<file path="src/rtl/number_entry_ctrl.sv">
// PS/2 set-2 keyboard front end that assembles a packed-BCD operand and commits it to regNumber.
// Optional keypad digit decoding is enabled with the NUMPAD_EN macro.
module number_entry_ctrl #(
    parameter int unsigned DIGITS = 8
) (
    input  logic        clk,
    input  logic        rst,
    input  logic        code_valid,
    input  logic [7:0]  code,
    output logic [31:0] x,
    output logic        flag,
    output logic [31:0] entry,
    output logic [3:0]  count,
    output logic        err
);

    localparam int unsigned DATA_W  = 32;
    localparam int unsigned COUNT_W = 4;
    localparam int unsigned ENTRY_W = 4 * DIGITS;

    localparam logic [DATA_W-1:0]  ENTRY_MASK = DATA_W'((33'd1 << ENTRY_W) - 33'd1);
    localparam logic [COUNT_W-1:0] COUNT_MAX  = COUNT_W'(DIGITS);

    localparam logic [7:0] BYTE_BREAK = 8'hF0;
    localparam logic [7:0] BYTE_EXT   = 8'hE0;
    localparam logic [7:0] KEY_ENTER  = 8'h5A;
    localparam logic [7:0] KEY_BKSP   = 8'h66;
    localparam logic [7:0] KEY_ESC    = 8'h76;

    typedef enum logic [1:0] {
        IDLE,
        BREAK,
        EXT,
        EXT_BREAK
    } state_t;

    state_t              state_q, state_d;
    logic [DATA_W-1:0]   entry_q, entry_d;
    logic [DATA_W-1:0]   x_q, x_d;
    logic [COUNT_W-1:0]  count_q, count_d;
    logic                flag_q, flag_d;
    logic                err_q, err_d;

    logic                release_key;
    logic                commit;
    logic [4:0]          dig;

    // Returns {is_digit, bcd_value} for a released key's scan code.
    function automatic logic [4:0] decode_digit(input logic [7:0] b);
        logic [4:0] r;
        r = 5'h00;
        case (b)
            8'h45: r = 5'h10;
            8'h16: r = 5'h11;
            8'h1E: r = 5'h12;
            8'h26: r = 5'h13;
            8'h25: r = 5'h14;
            8'h2E: r = 5'h15;
            8'h36: r = 5'h16;
            8'h3D: r = 5'h17;
            8'h3E: r = 5'h18;
            8'h46: r = 5'h19;
`ifdef NUMPAD_EN
            8'h70: r = 5'h10;
            8'h69: r = 5'h11;
            8'h72: r = 5'h12;
            8'h7A: r = 5'h13;
            8'h6B: r = 5'h14;
            8'h73: r = 5'h15;
            8'h74: r = 5'h16;
            8'h6C: r = 5'h17;
            8'h75: r = 5'h18;
            8'h7D: r = 5'h19;
`else
`endif
            default: r = 5'h00;
        endcase
        return r;
    endfunction

    // State and output registers.
    always_ff @(posedge clk) begin
        if (rst) begin
            state_q <= IDLE;
            entry_q <= '0;
            x_q     <= '0;
            count_q <= '0;
            flag_q  <= 1'b0;
            err_q   <= 1'b0;
        end else begin
            state_q <= state_d;
            entry_q <= entry_d;
            x_q     <= x_d;
            count_q <= count_d;
            flag_q  <= flag_d;
            err_q   <= err_d;
        end
    end

    // Prefix tracking, key actions and commit.
    always_comb begin
        state_d     = state_q;
        entry_d     = entry_q;
        x_d         = x_q;
        count_d     = count_q;
        flag_d      = 1'b0;
        err_d       = 1'b0;
        release_key = 1'b0;
        commit      = 1'b0;
        dig         = decode_digit(code);

        if (code_valid) begin
            unique case (state_q)
                IDLE: begin
                    if (code == BYTE_BREAK) begin
                        state_d = BREAK;
                    end else if (code == BYTE_EXT) begin
                        state_d = EXT;
                    end
                end
                BREAK: begin
                    if (code == BYTE_BREAK) begin
                        state_d = BREAK;
                    end else if (code == BYTE_EXT) begin
                        state_d = EXT;
                    end else begin
                        release_key = 1'b1;
                        state_d     = IDLE;
                    end
                end
                EXT: begin
                    state_d = (code == BYTE_BREAK) ? EXT_BREAK : IDLE;
                end
                EXT_BREAK: begin
                    state_d = IDLE;
                    commit  = (code == KEY_ENTER);
                end
                default: state_d = IDLE;
            endcase
        end

        if (release_key) begin
            if (dig[4]) begin
                if (count_q >= COUNT_MAX) begin
                    err_d = 1'b1;
                end else if (!(count_q == '0 && dig[3:0] == 4'h0)) begin
                    entry_d = ENTRY_MASK & {entry_q[DATA_W-5:0], dig[3:0]};
                    count_d = count_q + COUNT_W'(1);
                end
            end else if (code == KEY_BKSP) begin
                if (count_q != '0) begin
                    entry_d = entry_q >> 4;
                    count_d = count_q - COUNT_W'(1);
                end
            end else if (code == KEY_ESC) begin
                entry_d = '0;
                count_d = '0;
            end else if (code == KEY_ENTER) begin
                commit = 1'b1;
            end
        end

        if (commit) begin
            x_d     = entry_q;
            flag_d  = 1'b1;
            entry_d = '0;
            count_d = '0;
        end
    end

    assign x     = x_q;
    assign flag  = flag_q;
    assign entry = entry_q;
    assign count = count_q;
    assign err   = err_q;

endmodule
</file>
<file path="config.mk">
export PLATFORM = ihp-sg13g2
export DESIGN_NAME = number_entry_ctrl
export DESIGN_NICKNAME = d
export VERILOG_FILES = /design/src/rtl/number_entry_ctrl.sv
export SDC_FILE = /design/constraint.sdc
export NUM_CORES = 1
export LEC_CHECK = 0
export BUFFER_PORTS_ARGS = -buffer_cell sg13g2_buf_1
export CORE_ASPECT_RATIO = 1.5
export CORE_UTILIZATION = 61
export DETAILED_ROUTE_END_ITERATION = 7
export GPL_TIMING_DRIVEN = 0
export PLACE_DENSITY = 0.95
export SLEW_MARGIN = 20
export SYNTH_ARGS = -nofsm -noshare
export SYNTH_HDL_FRONTEND = slang
export SYNTH_SLANG_ARGS = --single-unit
export TNS_END_PERCENT = 100
</file>
<file path="constraint.sdc">
create_clock -name clk -period 3 [get_ports clk]
set_clock_uncertainty 0.15 [all_clocks]
set_input_delay 0 -clock clk [delete_from_list [all_inputs] [get_ports clk]]
set_output_delay 0 -clock clk [all_outputs]
set_load 0.02 [all_outputs]
</file>
### Word-level counts from Yosys, hierarchy flattened

Index checks and enable logic that the tools add are counted.

* register bits after elaboration: 72
* latch bits: 0
* RAM bits: 0
* memory bits (read-only): 0
* bits of input ports: 11
* output and inout port bits: 70
* logic and storage cells: 75
* memories: 0

* add/sub/neg operators: 2
* multipliers: 0
* divide/modulo/power cells: 0
* $lt $le $gt $ge: 1
* equality and inequality tests: 22
* shift operators: 0
* muxes and demuxes: 32
* bitwise logic cells: 2
* reduce and logical (&&, ||, !) cells: 10

Operators by type and width (count)
* $mux 32: 6
* $pmux 5 s10: 1
* $eq 8x6->1 const B: 6
* $eq 8x7->1 const B: 5
* $mux 4: 6
* $eq 8x5->1 const B: 2
* $eq 8x8->1 const B: 2
* $mux 1: 13
* $mux 2: 5
* $logic_not 4->1: 2
* $pmux 2 s4: 1
* $reduce_and 5->1: 1
* $add 4x1->4 const B: 1
* $eq 2x2->1 const B: 2
* $ge 4x4->1 const B: 1
* $ne 2x2->1 const B: 2
* $reduce_bool 4->1: 1
* $sub 4x1->4 const B: 1
* $ne 3x2->1 const B: 1
* $ne 3x3->1 const B: 1
* $reduce_bool 3->1: 1
* $reduce_or 3->1: 1
* $eq 2x1->1 const B: 1
* $logic_not 2->1: 1
* other kinds (4): 5

### Logic depth before layout (Yosys ltp)

Gate-level depths: netlist of the first run.

* depth after elaboration: 9
* mapped depth: 12

### Worst setup path after synthesis of the first run

No wires, ideal clock.

* kind: reg-to-reg
* start point: register count_q[2] (netlist: count[2])
* end point: register count_q[0] (netlist: count[0])
* arrival: 1.203 ns
* data required time: 2.726 ns
* slack: 1.523 ns
* stages on the path, launching flop included: 10
* path buffers: 3
* period minus slack after synthesis: 1.477 ns
* cell sequence: dfrbpq_1 buf_1 nor3_1 nand4_1 a22oi_1 a21o_2 buf_8 buf_16 mux2_1 nor2_1

* longest elaborated chain between the ends: 4

RTL lines
* start: declaration: RTL line 40 `logic [COUNT_W-1:0] count_q, count_d;`
* start signal: assignment: RTL line 94 `count_q <= count_d;`
* parallel branches: the longest is 3 deep, another holds $ge 4x4->1
* $reduce_and 5->1 (no source line) *

Every way passes the cells marked *.
A chain may end at the register's enable or synchronous reset.

### Worst setup path after layout of the first run

* start point: input code[4]
* end point: register entry_q[19] (netlist: entry[19])

* longest elaborated chain between the ends: 9

RTL lines
* start: declaration: RTL line 9 `input logic [7:0] code,`
* $eq 8x7->1: RTL line 136, 158
* $mux 1: RTL line 113 `unique case (state_q)`
* $mux 1: RTL line 112 `if (code_valid) begin`
* $mux 1: RTL line 158 `end else if (code == KEY_ENTER) begin`
* $mux 1: RTL line 155 `end else if (code == KEY_ESC) begin`
* $mux 1: RTL line 150 `end else if (code == KEY_BKSP) begin`
* $mux 1: RTL line 143 `if (dig[4]) begin`
* $mux 1: RTL line 142 `if (release_key) begin`
* $reduce_or 2->1 (no source line)
* end signal: assignment: RTL line 92 `entry_q <= entry_d;`
* end: declaration: RTL line 38 `logic [DATA_W-1:0] entry_q, entry_d;`

Several ways; a longest one is shown, not always the timed one.

==> results of run 1 <==
final cells by class:
cell class / instances / area share
Clock buffer: 17 / 0.04225
Buffer: 35 / 0.05476
Timing Repair Buffer: 121 / 0.1064
Tie cell: 72 / 0.05633
Sequential cell: 72 / 0.3802
Multi-Input combinational cell: 329 / 0.3501
Inverter: 9 / 0.005281
Clock inverter: 8 / 0.004694
layer usage:
layer   GRT usage  up-vias  part of all wire
Metal2     0.3298     1749              0.54
Metal1          -     1942                 -
Metal3     0.1300      263              0.35
Metal4    0.01634        4              0.11
Metal5          0        -           0.00049
cell usage in the layout, fill, tap and decap left out, types with 10 or more instances in the layout:
cell,count
buf_1,132
nand2_1,78
dfrbpq_1,72
tiehi,72
a21oi_1,42
a22oi_1,30
or2_1,28
nand2_2,28
a21oi_2,28
buf_8,22
inv_1,17
nor2_1,16
dlygate4sd3_1,12
nor2b_1,10
report_power, final:
| part | internal (mW) | switching [mW] |
|---|---|---|
| clock | 0.410 | 0.267 |
| sequential | 1.30 | 0.0000233 |
| combinational | 0.0235 | 0.0461 |
timing repair:
| item | in CTS | in global routing |
|---|---|---|
| setup buffers | 0 | 0 |
| hold buffers | 12 | 0 |
| hold endpoints to repair | 12 | 0 |
registers in the layout, indices dropped and copies added (netlist names):
| register | flops |
|---|---|
| x | 32 |
| flag | 1 |
| err | 1 |
| entry | 32 |
| state_q | 2 |
| count | 4 |
critical path, stage by stage:
cell and delay [ps]:
dlygate4sd3_1 380, buf_8 90, buf_1 150, xor2_1 140, mux2_1 150, a22oi_1 130
nand4_1 150, a22oi_1 160, a21o_2 160, buf_8 90, buf_16 70, buf_1 290
buf_16 160, buf_1 250, nand2_2 110, a21oi_2 70
path summary, 6_finish.rpt:
path	from	endpoint	slack [ps]	cells past startpoint
min reg2reg	x[1]	x[1]	140	2
max reg2reg	count[2]	entry[19]	650	13
min	rst	x[1]	10	3
max	code[4]	entry[19]	500	16
logic make-up after synthesis:
kind of cell | share of synthesized area
buf+inv | 0.07591
compound gates | 0.1737
flops | 0.4807
xor+xnor | 0.003956
mux | 0.01484
other cells | 0.0009890
simple gates | 0.2500
through the flow:
stage,hold slack (ps),util,instance area (um^2)
after global placement,76.88,0.7123,8413
final,14.53,0.7854,9277
after detailed placement,-3.349,0.7320,8646
after global routing,3.876,0.7854,9277
after CTS,1.021,0.7854,9277
after floorplan,-34.06,-,7855
==> summary.md, run 1 <==
| Metric | Value |
|---|---|
| Final count of negative-setup-slack endpoints | 0 |
| Slew Limit Fails | 0 |
| ANT cells | 0 |
| P&R area growth vs syn | 26.40% |
| H-tree Lvls | 4 |
| Dpl ws | 629.0 ps |
| Endpoint class of the critical path | flop |
| Die ar. | 21090 um^2 |
| Detailed Routing Iterations Pass 1 | 5 |
| Synthesis warning total | 1 |
| Hpwl dp | 12650 um |
| Max Clk Rate | 0.4002 GHz |
| Final period util | 0.8329 |
| IO Pins | 81 |
| Sequential Area | 3527 um^2 |
| Critical path peak fanout | 8 |
| Clk buf depth | 2 |
| Seq/Total Area, Yosys | 0.4807 |
| CP startpoint kind | input port |
| Hold Fails Final Rpt | 0 |
| Max-slew headroom | 0.8603 |
| Initial antenna violation count | 0 |
| Area of the multi-input gates | 3248 um^2 |
| Tot Pwr | 2.044 mW |
| Non-Filler Instances | 663 |
| Sink Count | 72 |
| Worst setup path class | in2reg |
| Filler Cell Count | 492 |
| Worst slew pin tran | 350.3 ps |
| Hold Path Class | in2reg |
| TritonCTS buffer count | 17 |
| Failing checks | max-fanout violations |
| Die Ht | 169.3 um |
| Pleak | 216.5 nW |
| Synth top cells by count | nand2_1 (78), dfrbpq_1 (72), a21oi_1 (42), a22oi_1 (30) |
| Starting Density | 0.6214 |
| Final #Nets | 668 |
| Port bufs | 77 |
| # Taps | 0 |
| Area contributors post-synth | dfrbpq_1 (48%), nand2_1 (7.7%), a21oi_2 (5.5%) |
| WL Metal3 | 5773 um |
| Post-cts resize count | 0 |
| Dpl cells | 626 |
| Die extent in x | 124.6 um |
| Final TNS setup | 0 ps |
| First-pass GRT wire length | 25800 um |
| Mapped Area | 7339 um^2 |
| Post-layout min period | 2499 ps |
| Synth Instances | 446 |
| Most numerous cell in the Yosys netlist | nand2_1 |
| Clock transition at the registers of the reported paths | 30 ps |
| Core ar. | 11810 um^2 |
| Crit path DAT | 2560 ps |
| Main flop type after synthesis | dfrbpq_1 |
| Gr usage total | 0.1116 |
| Avg Inst Size Synth | 16.46 um^2 |
| Residual overflow from global routing | 0 |
| WL final | 16420 um |
| Number of global-route vias before repair | 3728 |
| #FFs+latches synth | 72 |
| Final setup margin | 501.4 ps |
| Max-cap viol count | 0 |
| Worst EP required | 3060 ps |
| Peak supply drop | 0.001628 V |
| CTS tree | done |
| Metal4 WL | 1794 um |
| Iter 0 DRT Violations | 343 |
| PwrDens | 220.4 nW/um^2 |
| Largest net degree at the start of global routing | 17 |
| CTS root buffer | buf_4 |
| RSZ-0062 raised after global routing | no |
| # rows | 35 |
| Clock Latency Late Sink | 340 ps |
| Metal2 Routed Length | 8841 um |
| Top cell type's share of synthesized area | 0.4807 |
| Detailed-route DRC error count | 0 |
| Outcome | complete, but fails checks |
| Via density | 5.970 |
| Share of cells above drive strength 1 | 0.1418 |
| Yosys cell types | 36 |
| Via count | 3958 |
| WL per Instance | 24.76 um |
| ANT nets after route | 0 |
| Pins over their fanout limit | 1 |
| Final RePlAce weighted congestion | 0.4760 |
| Leading area contributor after synthesis | dfrbpq_1 |
(Power assumes the default switching activity.)
==> run 2, diff against run 1 <==
--- a/config.mk
+++ b/config.mk
@@ -7,10 +7,10 @@
 export LEC_CHECK = 0
 export BUFFER_PORTS_ARGS = -buffer_cell sg13g2_buf_1
 export CORE_ASPECT_RATIO = 1.5
-export CORE_UTILIZATION = 61
+export CORE_UTILIZATION = 51
 export DETAILED_ROUTE_END_ITERATION = 7
 export GPL_TIMING_DRIVEN = 0
-export PLACE_DENSITY = 0.95
+export PLACE_DENSITY = 0.86
 export SLEW_MARGIN = 20
 export SYNTH_ARGS = -nofsm -noshare
 export SYNTH_HDL_FRONTEND = slang
==> constraint.sdc (replaced) <==
create_clock -name clk -period 2.03 [get_ports clk]
set_clock_uncertainty 0.15 [all_clocks]
set_input_delay 0 -clock clk [delete_from_list [all_inputs] [get_ports clk]]
set_output_delay 0 -clock clk [all_outputs]
set_load 0.02 [all_outputs]
==> summary.md, run 2 (synthesis gave the netlist of run 1 again) <==
| Metric | Value |
|---|---|
| Die ar. | 24190 um^2 (+15%) |
| Reg2Reg Capture Point | entry[14] |
| WL per Instance | 24.07 um (-2.8%) |
| Most frequent cells in the layout | buf_1 (126), nand2_1 (78), dfrbpq_1 (72), tiehi (72), a21oi_1 (42) |
| Worst path slowest cell | dlygate4sd3_1 |
| CTS root buffer | buf_8 |
| WP buf/inv | 6 (-2) |
| Max Clk Rate | 0.5289 GHz |
| Failing checks | max-fanout violations |
| Clk buf depth | 2 (unchanged) |
| Starting Density | 0.5244 (-0.09698) |
| Die extent in x | 132.9 um (+6.7%) |
| Worst setup path class | in2reg |
| Max-slew headroom | 0.8738 (+0.01350) |
| # Taps | 0 (unchanged) |
| Final #Nets | 666 (-0.30%) |
| WP depth | 13 (-3) |
| Top cell by count, worst path | buf_1 |
| Clock transition at the registers of the reported paths | 30 ps (about the same) |
| Critical path peak fanout | 8 (unchanged) |
| Initial antenna violation count | 0 (unchanged) |
| TritonCTS buffer count | 17 (unchanged) |
| Number of global-route vias before repair | 3731 (+0.080%) |
| Final RePlAce weighted congestion | 0.4927 (+3.5%) |
| Filler Cell Count | 657 (+34%) |
| Worst slew pin tran | 316.5 ps (-33.85 ps) |
| Reg2reg setup slack | 170 ps (-480 ps) |
| Clock share of power | 0.453 (+0.122) |
| Crit path max-delay family | buffers and inverters |
| Comb power frac | 0.027 (-0.007) |
| CP startpoint kind | input port |
| PwrDens | 383.2 nW/um^2 (+74%) |
| Sequential Area | 3527 um^2 (unchanged) |
| Sink Count | 72 (unchanged) |
| Largest net degree at the start of global routing | 17 (unchanged) |
| R2R depth | 13 (unchanged) |
| Critical Path Start | code[7] |
| Final setup margin | 139.3 ps (-362.1 ps) |
| Setup crit end | count[0] |
| CTS tree | done |
| Port bufs | 77 (unchanged) |
| Outcome | complete, but fails checks |
| Fin area | 9638 um^2 (+3.9%) |
| Hold Path Class | in2reg |
| Sw Share | 0.1487 (-0.004369) |
| Hold Fails Final Rpt | 0 (unchanged) |
| Most common cell after layout, fill and taps aside | buf_1 |
| Endpoint class of the critical path | flop |
| ANT cells | 0 (unchanged) |
| # rows | 38 (+8.6%) |
| Pins over their fanout limit | 1 (unchanged) |
| Via count | 3832 (-3.2%) |
| Max stage delay on crit path | 360 ps (-20 ps) |
| ANT nets after route | 0 (unchanged) |
| Max-cap viol count | 0 (unchanged) |
| Iter 0 DRT Violations | 307 (-10%) |
| H-tree Lvls | 4 (unchanged) |
| Area of placed instances | 8646 um^2 (unchanged) |
| Dpl cells | 626 (unchanged) |
| Dpl ws | -282.4 ps (-911.4 ps) |
| Post-layout min period | 1891 ps |
| Switching power | 549.3 uW (+75%) |
| First-pass GRT wire length | 25720 um (-0.31%) |
| Residual overflow from global routing | 0 (unchanged) |
| Peak supply drop | 0.004487 V (+180%) |
| Min Hold Slack | 32.03 ps (+17.50 ps) |
| Share of cells above drive strength 1 | 0.1573 (+0.01556) |
| Clock Latency Late Sink | 300 ps (-40 ps) |
| Crit path DAT | 1900 ps (-660 ps) |
| Pint | 3.143 mW (+82%) |
| Final TNS setup | 0 ps (unchanged) |
| P&R area growth vs syn | 31.32% |
| Pleak | 337.2 nW (+56%) |
| Area of the multi-input gates | 3264 um^2 (+0.50%) |
| Worst path cell trace | dlygate4sd3_1 > buf_1 > nor2b_1 > nand4_1 > o21ai_1 > nand3b_1 > buf_2 > buf_1 > buf_2 > buf_1 > o21ai_1 > mux2_1 > nor2_1 |
| Gr usage total | 0.09547 (-0.01615) |
| Reg power frac | 0.520 (-0.115) |
| Detailed Routing Iterations Pass 1 | 4 (-1) |
| RSZ-0062 raised after global routing | no |
| Die Ht | 181.9 um (+7.4%) |
| Slew Limit Fails | 0 (unchanged) |
| Final count of negative-setup-slack endpoints | 0 (unchanged) |
| Via density | 5.797 (-2.9%) |
| Final period util | 0.9314 |
| WL final | 15910 um (-3.1%) |
| Core ar. | 14000 um^2 (+18%) |
| RR Startpoint | count[2] |
| IO Pins | 81 (unchanged) |
| Worst EP required | 2040 ps (-1020 ps) |
| Detailed-route DRC error count | 0 (unchanged) |
| Hpwl dp | 12290 um (-2.9%) |
| Non-Filler Instances | 661 (-0.30%) |
run 2: changes by cell type in the layout (fill, tap and decap cells not counted), sizes merged:
cell	previous run	this run
dlygate4sd3	12	9
buf	161	162
run 2: worst min-delay path by stage:
stage,start,to,depth (start not counted)
floorplan,code_valid,state_q[0],2
global placement,code_valid,state_q[0],3
detailed placement,rst,x[1],2
CTS,code[2],err,4
global route,code[6],entry[1],8
finish,code[4],state_q[0],6
run 2: cell type report:
class                           instances  area share
Buffer                                 35     0.05271
Clock buffer                           17     0.07775
Clock inverter                          8    0.004518
Inverter                                9    0.005083
Multi-Input combinational cell        329      0.3387
Sequential cell                        72      0.3660
Tie cell                               72     0.05422
Timing Repair Buffer                  119      0.1011
run 2: what timing repair did:
| action | CTS | global route |
|---|---|---|
| setup buffers | 0 | 1 |
| pin swaps | 0 | 2 |
| gates cloned | 0 | 0 |
| setup endpoints to repair | 24 | 26 |
| hold buffers | 9 | 0 |
| hold endpoints to repair | 9 | 0 |
| resized for setup | 5 | 8 |
run 2: power groups by stage:
stage                     registers (mW)  clock network (mW)  logic, mW
final                               1.92                1.67     0.0987
after global routing                1.92                1.77      0.109
after CTS                           1.92                1.69     0.0934
after detailed placement            1.94                   0     0.0868
after global placement              1.94                   0     0.0787
after floorplan                     1.94                   0     0.0610
run 2: metrics by stage:
step / power, mW / util
4_1_cts: 3.708 / 0.6858
2_1_floorplan: 1.999 / -
3_3_place_gp: 2.017 / 0.6011
5_1_grt: 3.796 / 0.6886
3_5_place_dp: 2.025 / 0.6177
6_report: 3.693 / 0.6886
run 2: routing by layer:
layer / vias up / wire length [um] / global-route usage
Metal5: - / 0 / 0
Metal4: 0 / 955 / 0.002104
Metal3: 186 / 5979 / 0.1249
Metal2: 1707 / 8973 / 0.2723
Metal1: 1939 / - / -
run 2: tightest hold or removal path, stage by stage:
cell,delay [ps]
buf_8,60
buf_1,150
nand2_1,90
a21oi_1,40
a21oi_1,70
nor2_1,30
==> run 3, diff against run 2 <==
--- a/config.mk
+++ b/config.mk
@@ -6,7 +6,7 @@
 export NUM_CORES = 1
 export LEC_CHECK = 0
 export BUFFER_PORTS_ARGS = -buffer_cell sg13g2_buf_1
-export CORE_ASPECT_RATIO = 1.5
+export CORE_ASPECT_RATIO = 2
 export CORE_UTILIZATION = 51
 export DETAILED_ROUTE_END_ITERATION = 7
 export GPL_TIMING_DRIVEN = 0
==> summary.md, run 3 (synthesis gave the netlist of run 1 again) <==
| Metric | Value |
|---|---|
| Port bufs | 77 (unchanged) |
| Final RePlAce weighted congestion | 0.4839 (-1.8%) |
| Pleak | 339.7 nW (+0.74%) |
| Worst EP required | 2040 ps (about the same) |
| Clock Latency Late Sink | 290 ps (about the same) |
| Residual overflow from global routing | 0 (unchanged) |
| Filler Cell Count | 669 (+1.8%) |
| Most frequent cells in the layout | buf_1 (131), nand2_1 (78), dfrbpq_1 (72), tiehi (72), a21oi_1 (42) |
| Share of cells above drive strength 1 | 0.1521 (-0.005229) |
| Worst setup path class | reg2reg |
| Most common cell after layout, fill and taps aside | buf_1 |
| P&R area growth vs syn | 31.52% |
| ANT cells | 0 (unchanged) |
| WL final | 16400 um (+3.1%) |
| Failing checks | max-fanout violations |
| CTS tree | done |
| CP startpoint kind | flop |
| Post-layout min period | 1945 ps (+54.15 ps) |
| Slew Limit Fails | 0 (unchanged) |
| Via count | 3821 (-0.29%) |
| CTS root buffer | buf_8 |
| WL per Instance | 24.70 um (+2.6%) |
| TritonCTS buffer count | 17 (unchanged) |
| Final count of negative-setup-slack endpoints | 0 (unchanged) |
| Tot Pwr | 3.700 mW (+0.20%) |
| Via density | 5.755 (-0.74%) |
| Clk buf depth | 2 (unchanged) |
| Iter 0 DRT Violations | 319 (+3.9%) |
| # rows | 44 (+16%) |
| Hold Path Class | in2reg |
| Max-cap viol count | 0 (unchanged) |
| IO Pins | 81 (unchanged) |
| First-pass GRT wire length | 25180 um (-2.1%) |
| ANT nets after route | 0 (unchanged) |
| Worst slew pin tran | 310.6 ps (-5.885 ps) |
| Clock transition at the registers of the reported paths | 30 ps (about the same) |
| Endpoint class of the critical path | flop |
| Detailed Routing Iterations Pass 1 | 4 (unchanged) |
| Outcome | complete, but fails checks |
| Max Clk Rate | 0.5142 GHz (-2.8%) |
| Gr usage total | 0.09443 (-0.001048) |
| Initial antenna violation count | 0 (unchanged) |
| PwrDens | 383.4 nW/um^2 (about the same) |
| Max-slew headroom | 0.8761 (+0.002347) |
| Starting Density | 0.5223 (-0.002031) |
| Core ar. | 14050 um^2 (+0.39%) |
| H-tree Lvls | 4 (unchanged) |
| Sink Count | 72 (unchanged) |
| Die extent in x | 119.8 um (-9.9%) |
| Hold Fails Final Rpt | 0 (unchanged) |
| Non-Filler Instances | 664 (+0.45%) |
| Critical path peak fanout | 8 (unchanged) |
| Peak supply drop | 0.004180 V (-6.9%) |
| Hpwl dp | 12950 um (+5.4%) |
| Detailed-route DRC error count | 0 (unchanged) |
| # Taps | 0 (unchanged) |
| Dpl cells | 626 (unchanged) |
| Final setup margin | 85.16 ps (-54.15 ps) |
| Die Ht | 204.7 um (+12%) |
| Dpl ws | -395.9 ps (-113.5 ps) |
| Final period util | 0.9581 (+0.02668) |
| Die ar. | 24520 um^2 (+1.4%) |
| Min Hold Slack | 44.06 ps (+12.03 ps) |
| Largest net degree at the start of global routing | 17 (unchanged) |
| Number of global-route vias before repair | 3669 (-1.7%) |
| Crit path DAT | 1960 ps (+60 ps) |
| Pins over their fanout limit | 1 (unchanged) |
| Final #Nets | 669 (+0.45%) |
[run 3: cell types whose count changed in the layout (fill, tap and decap cells not counted)]
cell / change
buf_1: +5
buf_2: -2
nor2_1: +1
nor2_2: -1
[run 3: area by class of cell]
type                            instances  area, um^2  share of cell area
Sequential cell                        72        3527              0.3654
Timing Repair Buffer                  122       992.5              0.1028
Tie cell                               72       522.5             0.05414
Clock inverter                          8       43.55            0.004511
Clock buffer                           17       749.3             0.07763
Buffer                                 35       508.0             0.05263
Multi-Input combinational cell        329        3260              0.3378
Inverter                                9       48.99            0.005075
[run 3: layer usage]
metal / GRT usage / vias to the layer above / routed length (um)
Metal1: - / 1947 / -
Metal2: 0.2756 / 1685 / 9418
Metal3: 0.1158 / 189 / 5743
Metal4: 0.003747 / 0 / 1240
Metal5: 0 / - / 0
[run 3: what timing repair did]
item,CTS,global route
hold endpoints to repair,9,0
setup buffers,0,4
endpoints found under the setup margin,32,24
pin swaps,0,2
hold buffers,9,0
resized for setup,6,4
[run 3: worst max-delay path, stage by stage (launching register included)]
cell and delay, ps:
dfrbpq_1 180, buf_1 90, buf_2 120, nor3_2 130
nand4_1 120, a22oi_1 170, a21o_2 160, buf_8 90
buf_16 70, buf_4 150, buf_16 100, buf_2 150
nand2_2 80, a21oi_2 60
[run 3: power by group]
group	switching [mW]	internal, mW
combinational	0.0661	0.0339
sequential	0.0000367	1.92
clock	0.490	1.19
total	0.556	3.14
[run 3: through the flow]
stage	util	instance area, um^2	TNS (ps)
2_1_floorplan	-	7855	0
3_3_place_gp	0.5988	8413	0
3_5_place_dp	0.6153	8646	-9063
4_1_cts	0.6836	9605	0
5_1_grt	0.6870	9653	-0.04841
6_report	0.6870	9653	0
[run 3: worst paths after layout]
check	from	end	slack [ps]	cells past startpoint
worst max-delay path	count[2]	entry[14]	90	13
worst min-delay path	code[4]	state_q[1]	40	5
worst max register to register	count[2]	entry[14]	90	13
worst min register to register	x[9]	x[9]	140	2
